**src/rtl/fifo_pkg.sv**
```systemverilog
// Shared definitions for the FIFO drain controller: data width, FIFO depth,
// drain FSM encoding and a counter-width helper.
package fifo_pkg;

    localparam int unsigned FIFO_WIDTH = 16;
    localparam int unsigned FIFO_DEPTH = 16;

    localparam logic [1:0] S_IDLE  = 2'd0;
    localparam logic [1:0] S_RUN   = 2'd1;
    localparam logic [1:0] S_DRAIN = 2'd2;

    typedef enum logic [1:0] {
        IDLE  = S_IDLE,
        RUN   = S_RUN,
        DRAIN = S_DRAIN
    } drain_state_e;

    function automatic int unsigned cnt_width(input int unsigned n);
        return (n > 1) ? $clog2(n) : 1;
    endfunction

endpackage

```
**src/rtl/fifo_drain_ctrl_if.sv**
```systemverilog
// FIFO read side and output stream of the drain controller, bundled together.
interface fifo_drain_ctrl_if #(
    parameter int unsigned W = fifo_pkg::FIFO_WIDTH
);

    logic         fifo_rd_en;
    logic [W-1:0] fifo_data_out;
    logic         fifo_empty;
    logic         fifo_underflow;
    logic [W-1:0] m_data;
    logic         m_valid;
    logic         m_ready;
    logic         m_last;

    modport master (
        output fifo_rd_en, m_data, m_valid, m_last,
        input  fifo_data_out, fifo_empty, fifo_underflow, m_ready
    );

    modport slave (
        input  fifo_rd_en, m_data, m_valid, m_last,
        output fifo_data_out, fifo_empty, fifo_underflow, m_ready
    );

endinterface

```
**src/rtl/fifo_skid2.sv**
```systemverilog
// Two-entry in-order skid buffer; entry 0 is always the oldest word.
module fifo_skid2 #(
    parameter int unsigned W = fifo_pkg::FIFO_WIDTH
) (
    input  logic         clk,
    input  logic         rst_n,
    input  logic         push,
    input  logic         pop,
    input  logic [W-1:0] din,
    output logic [W-1:0] dout,
    output logic [1:0]   count
);

    logic [W-1:0] ent0_q, ent0_d;
    logic [W-1:0] ent1_q, ent1_d;
    logic [1:0]   count_q, count_d;

    always_comb begin
        ent0_d  = ent0_q;
        ent1_d  = ent1_q;
        count_d = count_q;
        case ({push, pop})
            2'b10: begin
                if (count_q == 2'd0) ent0_d = din;
                else                 ent1_d = din;
                count_d = count_q + 2'd1;
            end
            2'b01: begin
                ent0_d  = ent1_q;
                count_d = count_q - 2'd1;
            end
            2'b11: begin
                // simultaneous push/pop: shift when full, else replace the head
                if (count_q == 2'd2) begin
                    ent0_d = ent1_q;
                    ent1_d = din;
                end else begin
                    ent0_d = din;
                end
            end
            default: ;
        endcase
    end

    always_ff @(posedge clk or negedge rst_n) begin
        if (!rst_n) begin
            ent0_q  <= '0;
            ent1_q  <= '0;
            count_q <= '0;
        end else begin
            ent0_q  <= ent0_d;
            ent1_q  <= ent1_d;
            count_q <= count_d;
        end
    end

    assign dout  = ent0_q;
    assign count = count_q;

endmodule

```
**src/rtl/fifo_drain_ctrl.sv**
```systemverilog
// FIFO drain controller: fetches words from a FIFO into a skid buffer and
// streams them out with valid/ready, marking frame boundaries with m_last.
module fifo_drain_ctrl #(
    parameter int unsigned FIFO_WIDTH = fifo_pkg::FIFO_WIDTH,
    parameter int unsigned FRAME_LEN  = 4
) (
    input  logic              clk,
    input  logic              rst_n,
    input  logic              en,
    fifo_drain_ctrl_if.master bus,
    output logic              busy,
    output logic              err_underflow
);

    import fifo_pkg::*;

    localparam int unsigned   CW        = cnt_width(FRAME_LEN);
    localparam logic [CW-1:0] LAST_BEAT = CW'(FRAME_LEN - 1);

    drain_state_e          state_q, state_d;
    logic                  in_flight_q, in_flight_d;
    logic                  err_q, err_d;
    logic [CW-1:0]         beat_q, beat_d;
    logic                  push, pop, last;
    logic [1:0]            count;
    logic [2:0]            outstanding;
    logic [FIFO_WIDTH-1:0] dout;

    fifo_skid2 #(.W(FIFO_WIDTH)) u_skid (
        .clk   (clk),
        .rst_n (rst_n),
        .push  (push),
        .pop   (pop),
        .din   (bus.fifo_data_out),
        .dout  (dout),
        .count (count)
    );

    always_comb begin
        pop  = (count != 2'd0) && bus.m_ready;
        push = in_flight_q && !bus.fifo_underflow;
        last = (count != 2'd0) && (beat_q == LAST_BEAT);
        // words still held or returning once this cycle's pop has left
        outstanding = {1'b0, count} + {2'b00, in_flight_q} - {2'b00, pop};
        in_flight_d = (state_q == RUN) && !bus.fifo_empty && (outstanding < 3'd2);
        err_d = err_q || (in_flight_q && bus.fifo_underflow);

        beat_d = beat_q;
        if (pop) beat_d = last ? '0 : beat_q + CW'(1);

        state_d = state_q;
        case (state_q)
            IDLE:    if (en) state_d = RUN;
            RUN:     if (!en) state_d = DRAIN;
            DRAIN: begin
                if (en)                                     state_d = RUN;
                else if ((count == 2'd0) && !in_flight_q)   state_d = IDLE;
            end
            default: state_d = IDLE;
        endcase
    end

    always_ff @(posedge clk or negedge rst_n) begin
        if (!rst_n) begin
            state_q     <= IDLE;
            in_flight_q <= 1'b0;
            err_q       <= 1'b0;
            beat_q      <= '0;
        end else begin
            state_q     <= state_d;
            in_flight_q <= in_flight_d;
            err_q       <= err_d;
            beat_q      <= beat_d;
        end
    end

    assign bus.fifo_rd_en = in_flight_d;
    assign bus.m_data     = dout;
    assign bus.m_valid    = (count != 2'd0);
    assign bus.m_last     = last;
    assign busy           = (state_q != IDLE);
    assign err_underflow  = err_q;

endmodule
```
**src/flat_wrapper.sv**
```systemverilog
// flat-port wrapper written by rule: the top's interface ports become plain ports
module fifo_drain_ctrl_flat import fifo_pkg::*;
#(
    parameter int unsigned FIFO_WIDTH = fifo_pkg::FIFO_WIDTH,
    parameter int unsigned FRAME_LEN  = 4
)
  (clk, rst_n, en, busy, err_underflow, bus_fifo_rd_en, bus_m_data, bus_m_valid, bus_m_last, bus_fifo_data_out, bus_fifo_empty, bus_fifo_underflow, bus_m_ready);
  fifo_drain_ctrl_if bus_i ();
  input  logic clk;
  input  logic rst_n;
  input  logic en;
  output logic busy;
  output logic err_underflow;
  output wire logic [$bits(bus_i.fifo_rd_en)-1:0] bus_fifo_rd_en;
  output wire logic [$bits(bus_i.m_data)-1:0] bus_m_data;
  output wire logic [$bits(bus_i.m_valid)-1:0] bus_m_valid;
  output wire logic [$bits(bus_i.m_last)-1:0] bus_m_last;
  input wire logic [$bits(bus_i.fifo_data_out)-1:0] bus_fifo_data_out;
  input wire logic [$bits(bus_i.fifo_empty)-1:0] bus_fifo_empty;
  input wire logic [$bits(bus_i.fifo_underflow)-1:0] bus_fifo_underflow;
  input wire logic [$bits(bus_i.m_ready)-1:0] bus_m_ready;
  assign bus_fifo_rd_en = bus_i.fifo_rd_en;
  assign bus_m_data = bus_i.m_data;
  assign bus_m_valid = bus_i.m_valid;
  assign bus_m_last = bus_i.m_last;
  assign bus_i.fifo_data_out = bus_fifo_data_out;
  assign bus_i.fifo_empty = bus_fifo_empty;
  assign bus_i.fifo_underflow = bus_fifo_underflow;
  assign bus_i.m_ready = bus_m_ready;
  fifo_drain_ctrl #(.FIFO_WIDTH(FIFO_WIDTH), .FRAME_LEN(FRAME_LEN)) u_core (.clk(clk), .rst_n(rst_n), .en(en), .bus(bus_i), .busy(busy), .err_underflow(err_underflow));
endmodule
```
**config.mk**
```make
export PLATFORM = ihp-sg13g2
export DESIGN_NAME = fifo_drain_ctrl_flat
export DESIGN_NICKNAME = d
export VERILOG_FILES = /design/src/rtl/fifo_pkg.sv /design/src/rtl/fifo_drain_ctrl_if.sv /design/src/rtl/fifo_skid2.sv /design/src/rtl/fifo_drain_ctrl.sv /design/src/flat_wrapper.sv
export SDC_FILE = /design/constraint.sdc
export NUM_CORES = 1
export LEC_CHECK = 0
export BUFFER_PORTS_ARGS = -buffer_cell sg13g2_buf_2
export CAP_MARGIN = 40
export CORE_UTILIZATION = 45
export CTS_CLUSTER_SIZE = 7
export DETAILED_ROUTE_END_ITERATION = 12
export PLACE_DENSITY = 0.73
export RECOVER_POWER = 100
export SETUP_SLACK_MARGIN = 0.02
export SYNTH_ARGS = -nofsm -noshare
export SYNTH_HDL_FRONTEND = slang
export SYNTH_SLANG_ARGS = --single-unit
```
**constraint.sdc**
```tcl
create_clock -name clk -period 1.1 [get_ports clk]
set_input_delay 0.11 -clock clk [delete_from_list [all_inputs] [get_ports clk]]
set_output_delay 0.11 -clock clk [all_outputs]
set_load 0.02 [all_outputs]
```
## After elaboration in Yosys (flattened, before gate mapping)

Index checks and enable logic that the tools add are counted.

- Register bits after elaboration: 40
- Latch bits: 0
- Memory bits (writable): 0
- Bits in read-only memories: 0
- Input port bits: 22
- Output and inout bits: 21
- Memories kept: 0

- Add/subtract/negate cells: 5
- Multiply operators: 0
- Divide/modulo/power cells: 0
- Order comparisons: 1
- Equality and inequality tests: 13
- Shift operators: 0
- Muxes and demuxes: 13
- Bitwise logic cells: 0
- Reduce and logical (&&, ||, !) cells: 21

Operators with widths:

| operator | number |
|---|---|
| two-way mux 16 bit | 4 |
| case mux 16 bit (3 select lines) | 1 |
| case mux 16 bit (2 select lines) | 1 |
| == test 2 bit (second input constant) | 5 |
| two-way mux 2 bit | 5 |
| != test 2 bit (second input constant) | 4 |
| nonzero test 2 bit | 4 |
| logical AND 1 bit | 7 |
| case mux 2 bit (3 select lines) | 1 |
| AND reduction 3 bit | 2 |
| adder 2 x 1 -> 2 bit (second input constant) | 2 |
| == test 2 x 1 -> 1 bit (second input constant) | 2 |
| logical NOT 2 bit | 2 |
| case mux 2 bit (2 select lines) | 1 |
| adder 2 x 1 -> 3 bit | 1 |
| logical NOT 1 bit | 3 |
| < comparator 3 x 2 -> 1 bit (second input constant) | 1 |
| != test 3 x 2 -> 1 bit (second input constant) | 1 |
| nonzero test 3 bit | 1 |
| subtractor 3 x 1 -> 3 bit | 1 |
| != test 2 x 1 -> 1 bit (second input constant) | 1 |
| AND reduction 2 bit | 1 |
| subtractor 2 x 1 -> 2 bit (second input constant) | 1 |
| logical OR 1 bit | 1 |

## Longest topological paths before layout

Gate-level depths: netlist of the first run.

- Depth after elaboration: 5
- Mapped depth: 9
- Gate-level depth less buffers: 4

## Modules after synthesis

A second synthesis of the first run with hierarchy kept.

- Cells, all modules: 217
- Area, all modules: 3,975.3 sq um

By module, submodules not included:

| module | times used | cells an instance | area each (sq um) |
|---|---|---|---|
| fifo_skid2 | 1 | 191 | 3,470.9 |
| fifo_drain_ctrl | 1 | 26 | 504.4 |

## Least setup slack after synthesis of the first run

No wires, ideal clock.

- Path type: reg2reg
- Start point: reg u_core.u_skid.count_q[0] (netlist: u_core.u_skid.count[0])
- End point: reg u_core.u_skid.ent0_q[0] (netlist: u_core.u_skid.dout[0])
- Library setup time: 0.126 ns
- Arrival time: 1.003 ns
- Required time: 0.974 ns
- Setup slack: -0.030 ns
- Cell stages (with the launch flop): 10
- Path buffers: 5
- Period minus slack after synthesis: 1.130 ns
- Path through: dfrbpq_1 > buf_8 > or2_1 > buf_4 > mux2_1 > buf_4 > or2_1 > buf_4 > buf_8 > o21ai_1

- Cells in the longest elaborated chain, start to end: 5
- Elaborated cells between the ends (all ways): 12
- Those cells by class: eq/ne (5); mux (2); reduce/logical (5)

Ends and longest elaborated chain:

| element | line | source |
|---|---|---|
| from (decl) | fifo_skid2.sv:16 | `logic [1:0] count_q, count_d;` |
| from (signal assigned) | fifo_skid2.sv:53 | `count_q <= count_d;` |
| nonzero test 2 bit * | - |  |
| net bus_m_valid | flat_wrapper.sv:16 | `output wire logic [$bits(bus_i.m_valid)-1:0] bus_m_valid;` |
| logical AND 1 bit * | fifo_drain_ctrl.sv:40 | `pop = (count != 2'd0) && bus.m_ready;` |
| == test 2 bit or == test 2 x 1 -> 1 bit (tied branches) | fifo_skid2.sv:22 | `case ({push, pop})` |
| != test 2 x 1 -> 1 bit (no source line) or nonzero test 3 bit (tied branches) | - |  |
| AND reduction 2 bit (no source line) | - |  |
| to (signal assigned) | fifo_skid2.sv:51 | `ent0_q <= ent0_d;` |
| to (decl) | fifo_skid2.sv:14 | `logic [W-1:0] ent0_q, ent0_d;` |

The timed path passes the listed nets; every way through them passes the cells marked *.
A chain may end at the register's enable or synchronous reset.

## Final worst setup path of the first run

- Start point: reg u_core.u_skid.count_q[1] (netlist: u_core.u_skid.count[1])
- End point: reg u_core.u_skid.ent0_q[6] (netlist: u_core.u_skid.dout[6])

- Cells in the longest elaborated chain, start to end: 5
- Elaborated cells between the ends (all ways): 12
- Those cells by class: eq/ne (5); mux (2); reduce/logical (5)

Ends and longest elaborated chain:

| element | line |
|---|---|
| nonzero test 2 bit | fifo_drain_ctrl.sv:40 |
| logical AND 1 bit | fifo_drain_ctrl.sv:40 |
| == test 2 bit or == test 2 x 1 -> 1 bit (tied branches) | fifo_skid2.sv:22 |
| != test 2 x 1 -> 1 bit (no source line) or nonzero test 3 bit (tied branches) | - |
| AND reduction 2 bit (no source line) | - |

Several ways; a longest one is shown, not always the timed one.

==> impl_metrics.json, run 1 <==
{
  "outcome": "complete, no violations",
  "area_growth_pct": 21.13,
  "ir_worst_vdd_mv": 9.028,
  "n_antenna_cell": 0,
  "synth_comb_area_leader": "compound AO/OA/AOI/OAI gates",
  "dr.first_iter.drc_count": 102,
  "cp_max_fo": 7,
  "post-route-worst-setup-slack_ps": 68.99,
  "worst_setup_path_start_kind": "register",
  "ys_seq_elements": 40,
  "setup_viol": 0,
  "drive_above_1_share_pct": 20.36,
  "slew_headroom_pct": 90.05,
  "nWellTaps": 0,
  "antenna_found_initial": 0,
  "path_class": "reg2reg",
  "ant_nets": 0,
  "synth.distinct_cells": 22,
  "fmax_mhz": 969.9,
  "fanout_violations": 0,
  "synthesis.nets": 168,
  "dieArea_sq_um": 13980,
  "yosysSeqAreaShare_pct": 62.88,
  "synth-compound-area-share_pct": 14.94,
  "drv_slew": 0,
  "cts_made_buffers": 9,
  "overflow": 0,
  "synth_simple_gate_area_share_pct": 4.075,
  "crit_path_end_kind": "register",
  "cp_num_cells": 5,
  "grt_max_degree": 9,
  "hold_class": "in2reg",
  "synth_area_leaders": "dfrbpq_1 (63%), mux2_1 (9.9%), o21ai_1 (5.8%)",
  "num_vias": 1321,
  "cp_top_family": "simple AND/OR/NAND/NOR gates",
  "final_cells": 221,
  "synth_top_cell_area_share_pct": 62.88,
  "metal3_length_um": 2636,
  "grt_pass1_wl_um": 9518,
  "routedWlPerCell_um": 27.00,
  "h-tree-depth": 3,
  "place_congestion": 0.5192,
  "arrival_ps": 1120,
  "crit_chain": "or2_1 > mux2_2 > or2_1 > buf_2 > o21ai_1",
  "dieHeight_um": 118.2,
  "tightest_slew_ps": 249.6,
  "fin_skew_ps": 4.220,
  "nNetsFinal": 238,
  "dp_hpwl_um": 4681,
  "ys_warn_count": 1,
  "path_common_cell": "or2_1",
  "io_buffers": 42,
  "dp_cells": 200,
  "synth_top_area_cell": "dfrbpq_1",
  "root_buffer": "buf_4",
  "dr.pass1.iters": 4,
  "p_per_area_nw_per_um2": 1053,
  "cts_tree": "built",
  "insertion_delay_ps": 220,
  "leakagePower_nw": 190.7,
  "die_w_um": 118.2,
  "synthesis.area_sq_um": 3117,
  "path_clk_slew_ps": 40,
  "route.metal4.wl_um": 79,
  "synth_xor_xnor_area_share_pct": 1.397,
  "synth.avg_cell_area_sq_um": 21.35,
  "r2r_cells": 5,
  "cp_slowest_cell": "dfrbpq_2",
  "track_usage_pct": 6.293,
  "fin_crit_ps": 1031,
  "syn_inst": 146,
  "grt_pass1_vias": 1421,
  "clockBufferDepth": 2,
  "critPathMaxStageDelay_ps": 220,
  "place_ws_ps": 25.56,
  "worst-path-buf-inv": 1,
  "wirelength_um": 5967,
  "ios": 43,
  "rsz0062_at_grt": "yes",
  "vias_per_cell": 5.977,
  "min_path_cells": 3,
  "muxShareOfSynthArea_pct": 9.897,
  "hold_viol_final": 0,
  "multi_input_area_sq_um": 954.4,
  "core_sq_um": 6554,
  "period_share_pct": 93.73,
  "drc": 0,
  "finalCoreUtilization_pct": 57.61,
  "initial_core_util_pct": 47.56,
  "row_count": 21,
  "wl_metal2_um": 3250,
  "n_fill_cell": 367,
  "regArea_sq_um": 1965,
  "cts_sinks": 40,
  "drv_cap": 0,
  "crit_required_ps": 1190,
  "power_mw": 3.975
}
## what timing repair did
item,in CTS,in global routing
endpoints found under the setup margin,5,16
pin swaps,0,2
endpoints found under the hold margin,1,1
gates resized for setup,2,9
hold buffers,1,1
setup buffers,0,3
## worst paths after layout
| kind | start | endpoint | slack (ps) |
|---|---|---|---|
| setup reg to reg | u_core.u_skid.count[1] | u_core.u_skid.dout[6] | 70 |
| setup / recovery | u_core.u_skid.count[1] | u_core.u_skid.dout[6] | 70 |
| min in group asynchronous | rst_n | u_core.u_skid.dout[15] | 130 |
| hold / removal | bus_fifo_data_out[12] | u_core.u_skid.dout[12] | 70 |
| hold reg to reg | u_core.err_underflow | u_core.err_underflow | 290 |
| max in group asynchronous | rst_n | u_core.state_q[0] | 430 |
## synthesized netlist by cell type
master    number
buf_8          2
mux2_1        17
buf_4          3
nand3_1        1
buf_1          2
nor2_1         1
buf_2          1
xnor2_1        3
nor2b_1        2
and3_1         1
nand2_1        1
o21ai_1       20
nand2b_1       4
a221oi_1       1
a21oi_2        2
inv_1         18
dfrbpq_1      40
a22oi_1       16
a21oi_1        6
a21o_1         1
or2_1          3
nor3_1         1
## metrics by stage
stage	TNS (ps)	instance area [sq um]	hold WS, ps
5_1_grt	0	3776	49.44
2_1_floorplan	-94.41	3128	162.7
4_1_cts	0	3759	4.392
6_report	0	3776	70.85
3_5_place_dp	0	3553	237.3
3_3_place_gp	0	3553	229.4
## report_power, final
part,switching (mW),internal [mW]
sequential,0.141,2.49
clock,0.326,0.371
combinational,0.373,0.274
total,0.840,3.13
## sequential cells by signal (all words and copies together) (netlist names)
register              count
u_core.u_skid.dout       16
u_core.u_skid.ent1_q     16
u_core.beat_q             2
u_core.state_q            2
u_core.u_skid.count       2
u_core.err_underflow      1
u_core.in_flight_q        1
## layout by cell type, fill, tap and decap left out, types with 2 or more instances in the layout
cell type,Yosys,final
buf_4,3,10
o21ai_1,20,20
nor2b_1,2,2
dlygate4sd3_1,0,2
buf_2,1,27
a21oi_1,6,6
a22oi_1,16,16
mux2_1,17,16
buf_1,2,43
or2_1,3,3
xnor2_1,3,3
dfrbpq_1,40,37
dfrbpq_2,0,3
a21oi_2,2,2
inv_1,18,18
nand2b_1,4,4
## layout make-up
type                    instances  area share, %
clock buffers                  16          4.805
inverters                      18          2.595
multi-input cells              80          25.28
flip-flops and latches         40          52.04
repair buffers                 67          15.28
## worst reg2reg max path, delay by kind of cell (launching register included)
family	cells	stage delay (ps)
and+or+nand+nor	2	230
DFF	1	220
muxes	1	210
buffers and inverters	1	120
AOI/OAI and AO/OA	1	110
## routing by layer
metal   global-route usage (%)  part of all wire, %  up-vias
Metal5                       0                    0        -
Metal4                       0                  1.3        0
Metal3                   9.910                   44       13
Metal2                   16.01                   54      624
Metal1                       -                    -      684
## cells by family (layout without fill, tap and decap cells)
logic type / count (synthesis) / count (layout)
DFF: 40 / 40
AOI/OAI and AO/OA: 46 / 46
buffers and inverters: 26 / 101
and+or+nand+nor: 14 / 14
xor gates and xnor gates: 3 / 3
muxes: 17 / 17
Power figures use the tool's default switching activity.
==> inputs of run 2 (changes only) <==
- PLACE_DENSITY: 0.73 -> 0.7
- SYNTH_HIERARCHICAL: unset -> 1
==> run 2 against run 1 <==
Against the previous run:
- setup slack worse by 58 ps
- clock skew increased by 2.5 ps
- wire length grew 25%
- critical path depth is 1 higher
- clock power up 2%
- design area grew 26%
- first-iteration DRC count up 27%
- largest power group unchanged
==> impl_metrics.json, run 2 <==
{
  "p_comb_share_pct": 34.9,
  "n_antenna_cell": 0,
  "row_count": 24,
  "track_usage_pct": 6.499,
  "overflow": 0,
  "synth.distinct_cells": 27,
  "initial_core_util_pct": 46.82,
  "routedWlPerCell_um": 24.31,
  "synthesis.area_sq_um": 3975,
  "switching_share_pct": 27.51,
  "clkPwrFrac_pct": 12.1,
  "metal3_length_um": 3034,
  "ant_nets": 0,
  "worst-path-buf-inv": 1,
  "hold_class": "in2reg",
  "crit_chain": "or2_2 > and2_2 > nor2b_2 > o21ai_1 > buf_4 > mux2_1",
  "cp-startpoint": "u_core/u_skid/count[1]",
  "drive_above_1_share_pct": 17.92,
  "final_cell_mix": "buf_1 (57), dfrbpq_1 (39), mux2_1 (32), nor2_1 (32), buf_2 (29)",
  "drv_cap": 0,
  "dieArea_sq_um": 16640,
  "leakagePower_nw": 258.2,
  "yosysSeqAreaShare_pct": 49.29,
  "insertion_delay_ps": 230,
  "dp_cells": 283,
  "h-tree-depth": 3,
  "hold_start": "bus_fifo_data_out[15]",
  "wirelength_um": 7464,
  "p_seq_share_pct": 53.0,
  "p_int_mw": 4.272,
  "crit_path_end_kind": "register",
  "num_vias": 1786,
  "place_congestion": 0.4724,
  "period_share_pct": 98.98,
  "dp_hpwl_um": 5626,
  "fanout_violations": 0,
  "power.switching_mw": 1.621,
  "path_class": "reg2reg",
  "synth_common_cells": "dfrbpq_1 (40), mux2_1 (32), nor2_1 (32), inv_1 (20)",
  "layout_commonest_cell": "buf_1",
  "r2r_start": "u_core/u_skid/count[1]",
  "synth_top_area_cell": "dfrbpq_1",
  "grt_pass1_wl_um": 11620,
  "hold_viol_final": 0,
  "cp_max_fo": 5,
  "route.metal4.wl_um": 221,
  "outcome": "complete, no violations",
  "yosysMostFrequentCell": "dfrbpq_1",
  "setup_viol": 0,
  "crit_required_ps": 1210,
  "rsz0062_at_grt": "yes",
  "antenna_found_initial": 0,
  "fin_skew_ps": 6.739,
  "clockBufferDepth": 2,
  "nNetsFinal": 324,
  "ios": 43,
  "worst_setup_path_start_kind": "register",
  "ys_seq_elements": 40,
  "wl_metal2_um": 4209,
  "root_buffer": "buf_4",
  "cts_sinks": 40,
  "cp_slowest_cell": "dfrbpq_2",
  "fmax_mhz": 918.5,
  "cts_made_buffers": 9,
  "cp_top_family": "simple AND/OR/NAND/NOR gates",
  "grt_pass1_vias": 1830,
  "dr.pass1.iters": 4,
  "die_w_um": 129.0,
  "path_clk_slew_ps": 50,
  "cts_tree": "built",
  "critPathMaxStageDelay_ps": 190,
  "setup_tns_ps": 0,
  "synth_top_cell_area_share_pct": 49.29,
  "core_sq_um": 8491,
  "ir_worst_vdd_mv": 17.33,
  "synthesis.nets": 239,
  "synth_area_leaders": "dfrbpq_1 (49%), mux2_1 (15%), a221oi_1 (6.2%)",
  "syn_inst": 217,
  "io_buffers": 42,
  "p_per_area_nw_per_um2": 1243,
  "tightest_slew_ps": 228.9,
  "area_growth_pct": 19.26,
  "arrival_ps": 1200,
  "nWellTaps": 0,
  "slew_headroom_pct": 90.87,
  "ys_dominant_reg_cell": "dfrbpq_1",
  "place_ws_ps": 11.57,
  "synth.avg_cell_area_sq_um": 18.32,
  "final_cells": 307,
  "post-route-worst-setup-slack_ps": 11.24,
  "vias_per_cell": 5.818,
  "drv_slew": 0,
  "drc": 0,
  "dr.first_iter.drc_count": 130,
  "ys_warn_count": 5,
  "fin_crit_ps": 1089,
  "grt_max_degree": 9,
  "dieHeight_um": 129.0
}
-- run 2: per-stage QoR --
| step | total power [mW] | hold WS (ps) | instance area, sq um | util, % |
|---|---|---|---|---|
| after detailed placement | 5.171 | 240.5 | 4460 | 52.52 |
| after floorplan | 4.551 | 168.7 | 3988 | - |
| after CTS | 5.923 | 71.16 | 4690 | 55.24 |
| after global routing | 6.258 | 51.38 | 4741 | 55.83 |
| after global placement | 5.092 | 241.2 | 4453 | 52.44 |
| final | 5.894 | 81.41 | 4741 | 55.83 |
-- run 2: worst paths after layout --
path,to,slack [ps],depth (start not counted)
setup / recovery,u_core/u_skid/ent1_q[7],10,6
hold / removal,u_core/u_skid/ent1_q[15],80,2
setup reg to reg,u_core/u_skid/ent1_q[7],10,6
hold reg to reg,u_core/err_underflow,290,1
max in group asynchronous,u_core/u_skid/ent1_q[10],430,4
min in group asynchronous,u_core/state_q[1],230,1
-- run 2: final cells by class --
cell class | count | area [sq um]
Timing Repair Buffer | 89 | 809.2
Sequential cell | 40 | 1961
Inverter | 20 | 108.9
Fill cell | 481 | 3750
Multi-Input combinational cell | 142 | 1680
Clock buffer | 16 | 181.4
-- run 2: cells by family after synthesis --
group / Yosys count / share of synthesized area, %
AO/OA/AOI/OAI: 39 / 11.59
XOR/XNOR: 6 / 2.191
buffers and inverters: 35 / 8.626
flip-flops: 40 / 49.29
multiplexers: 32 / 14.61
AND/OR/NAND/NOR: 65 / 13.69
-- run 2: repair_timing --
item | in CTS | in global routing
hold buffers | 1 | 0
hold endpoints to repair | 1 | 0
setup endpoints to repair | 11 | 30
gates cloned | 0 | 0
setup buffers | 1 | 6
gates resized for setup | 7 | 15
pin swaps | 1 | 5
-- run 2: per-layer routing --
metal	GRT usage (%)	share of wire (%)	vias up
Metal2	17.67	56	791
Metal3	9.329	41	44
Metal4	0	3.0	0
Metal5	0	0	-
Metal1	-	-	951
-- run 2: power groups by stage --
stage	registers [mW]	logic (mW)	clock network, mW
finish	3.13	2.05	0.714
global placement	3.15	1.95	0
detailed placement	3.16	2.02	0
floorplan	3.25	1.30	0
global route	3.18	2.27	0.805
CTS	3.13	2.06	0.732
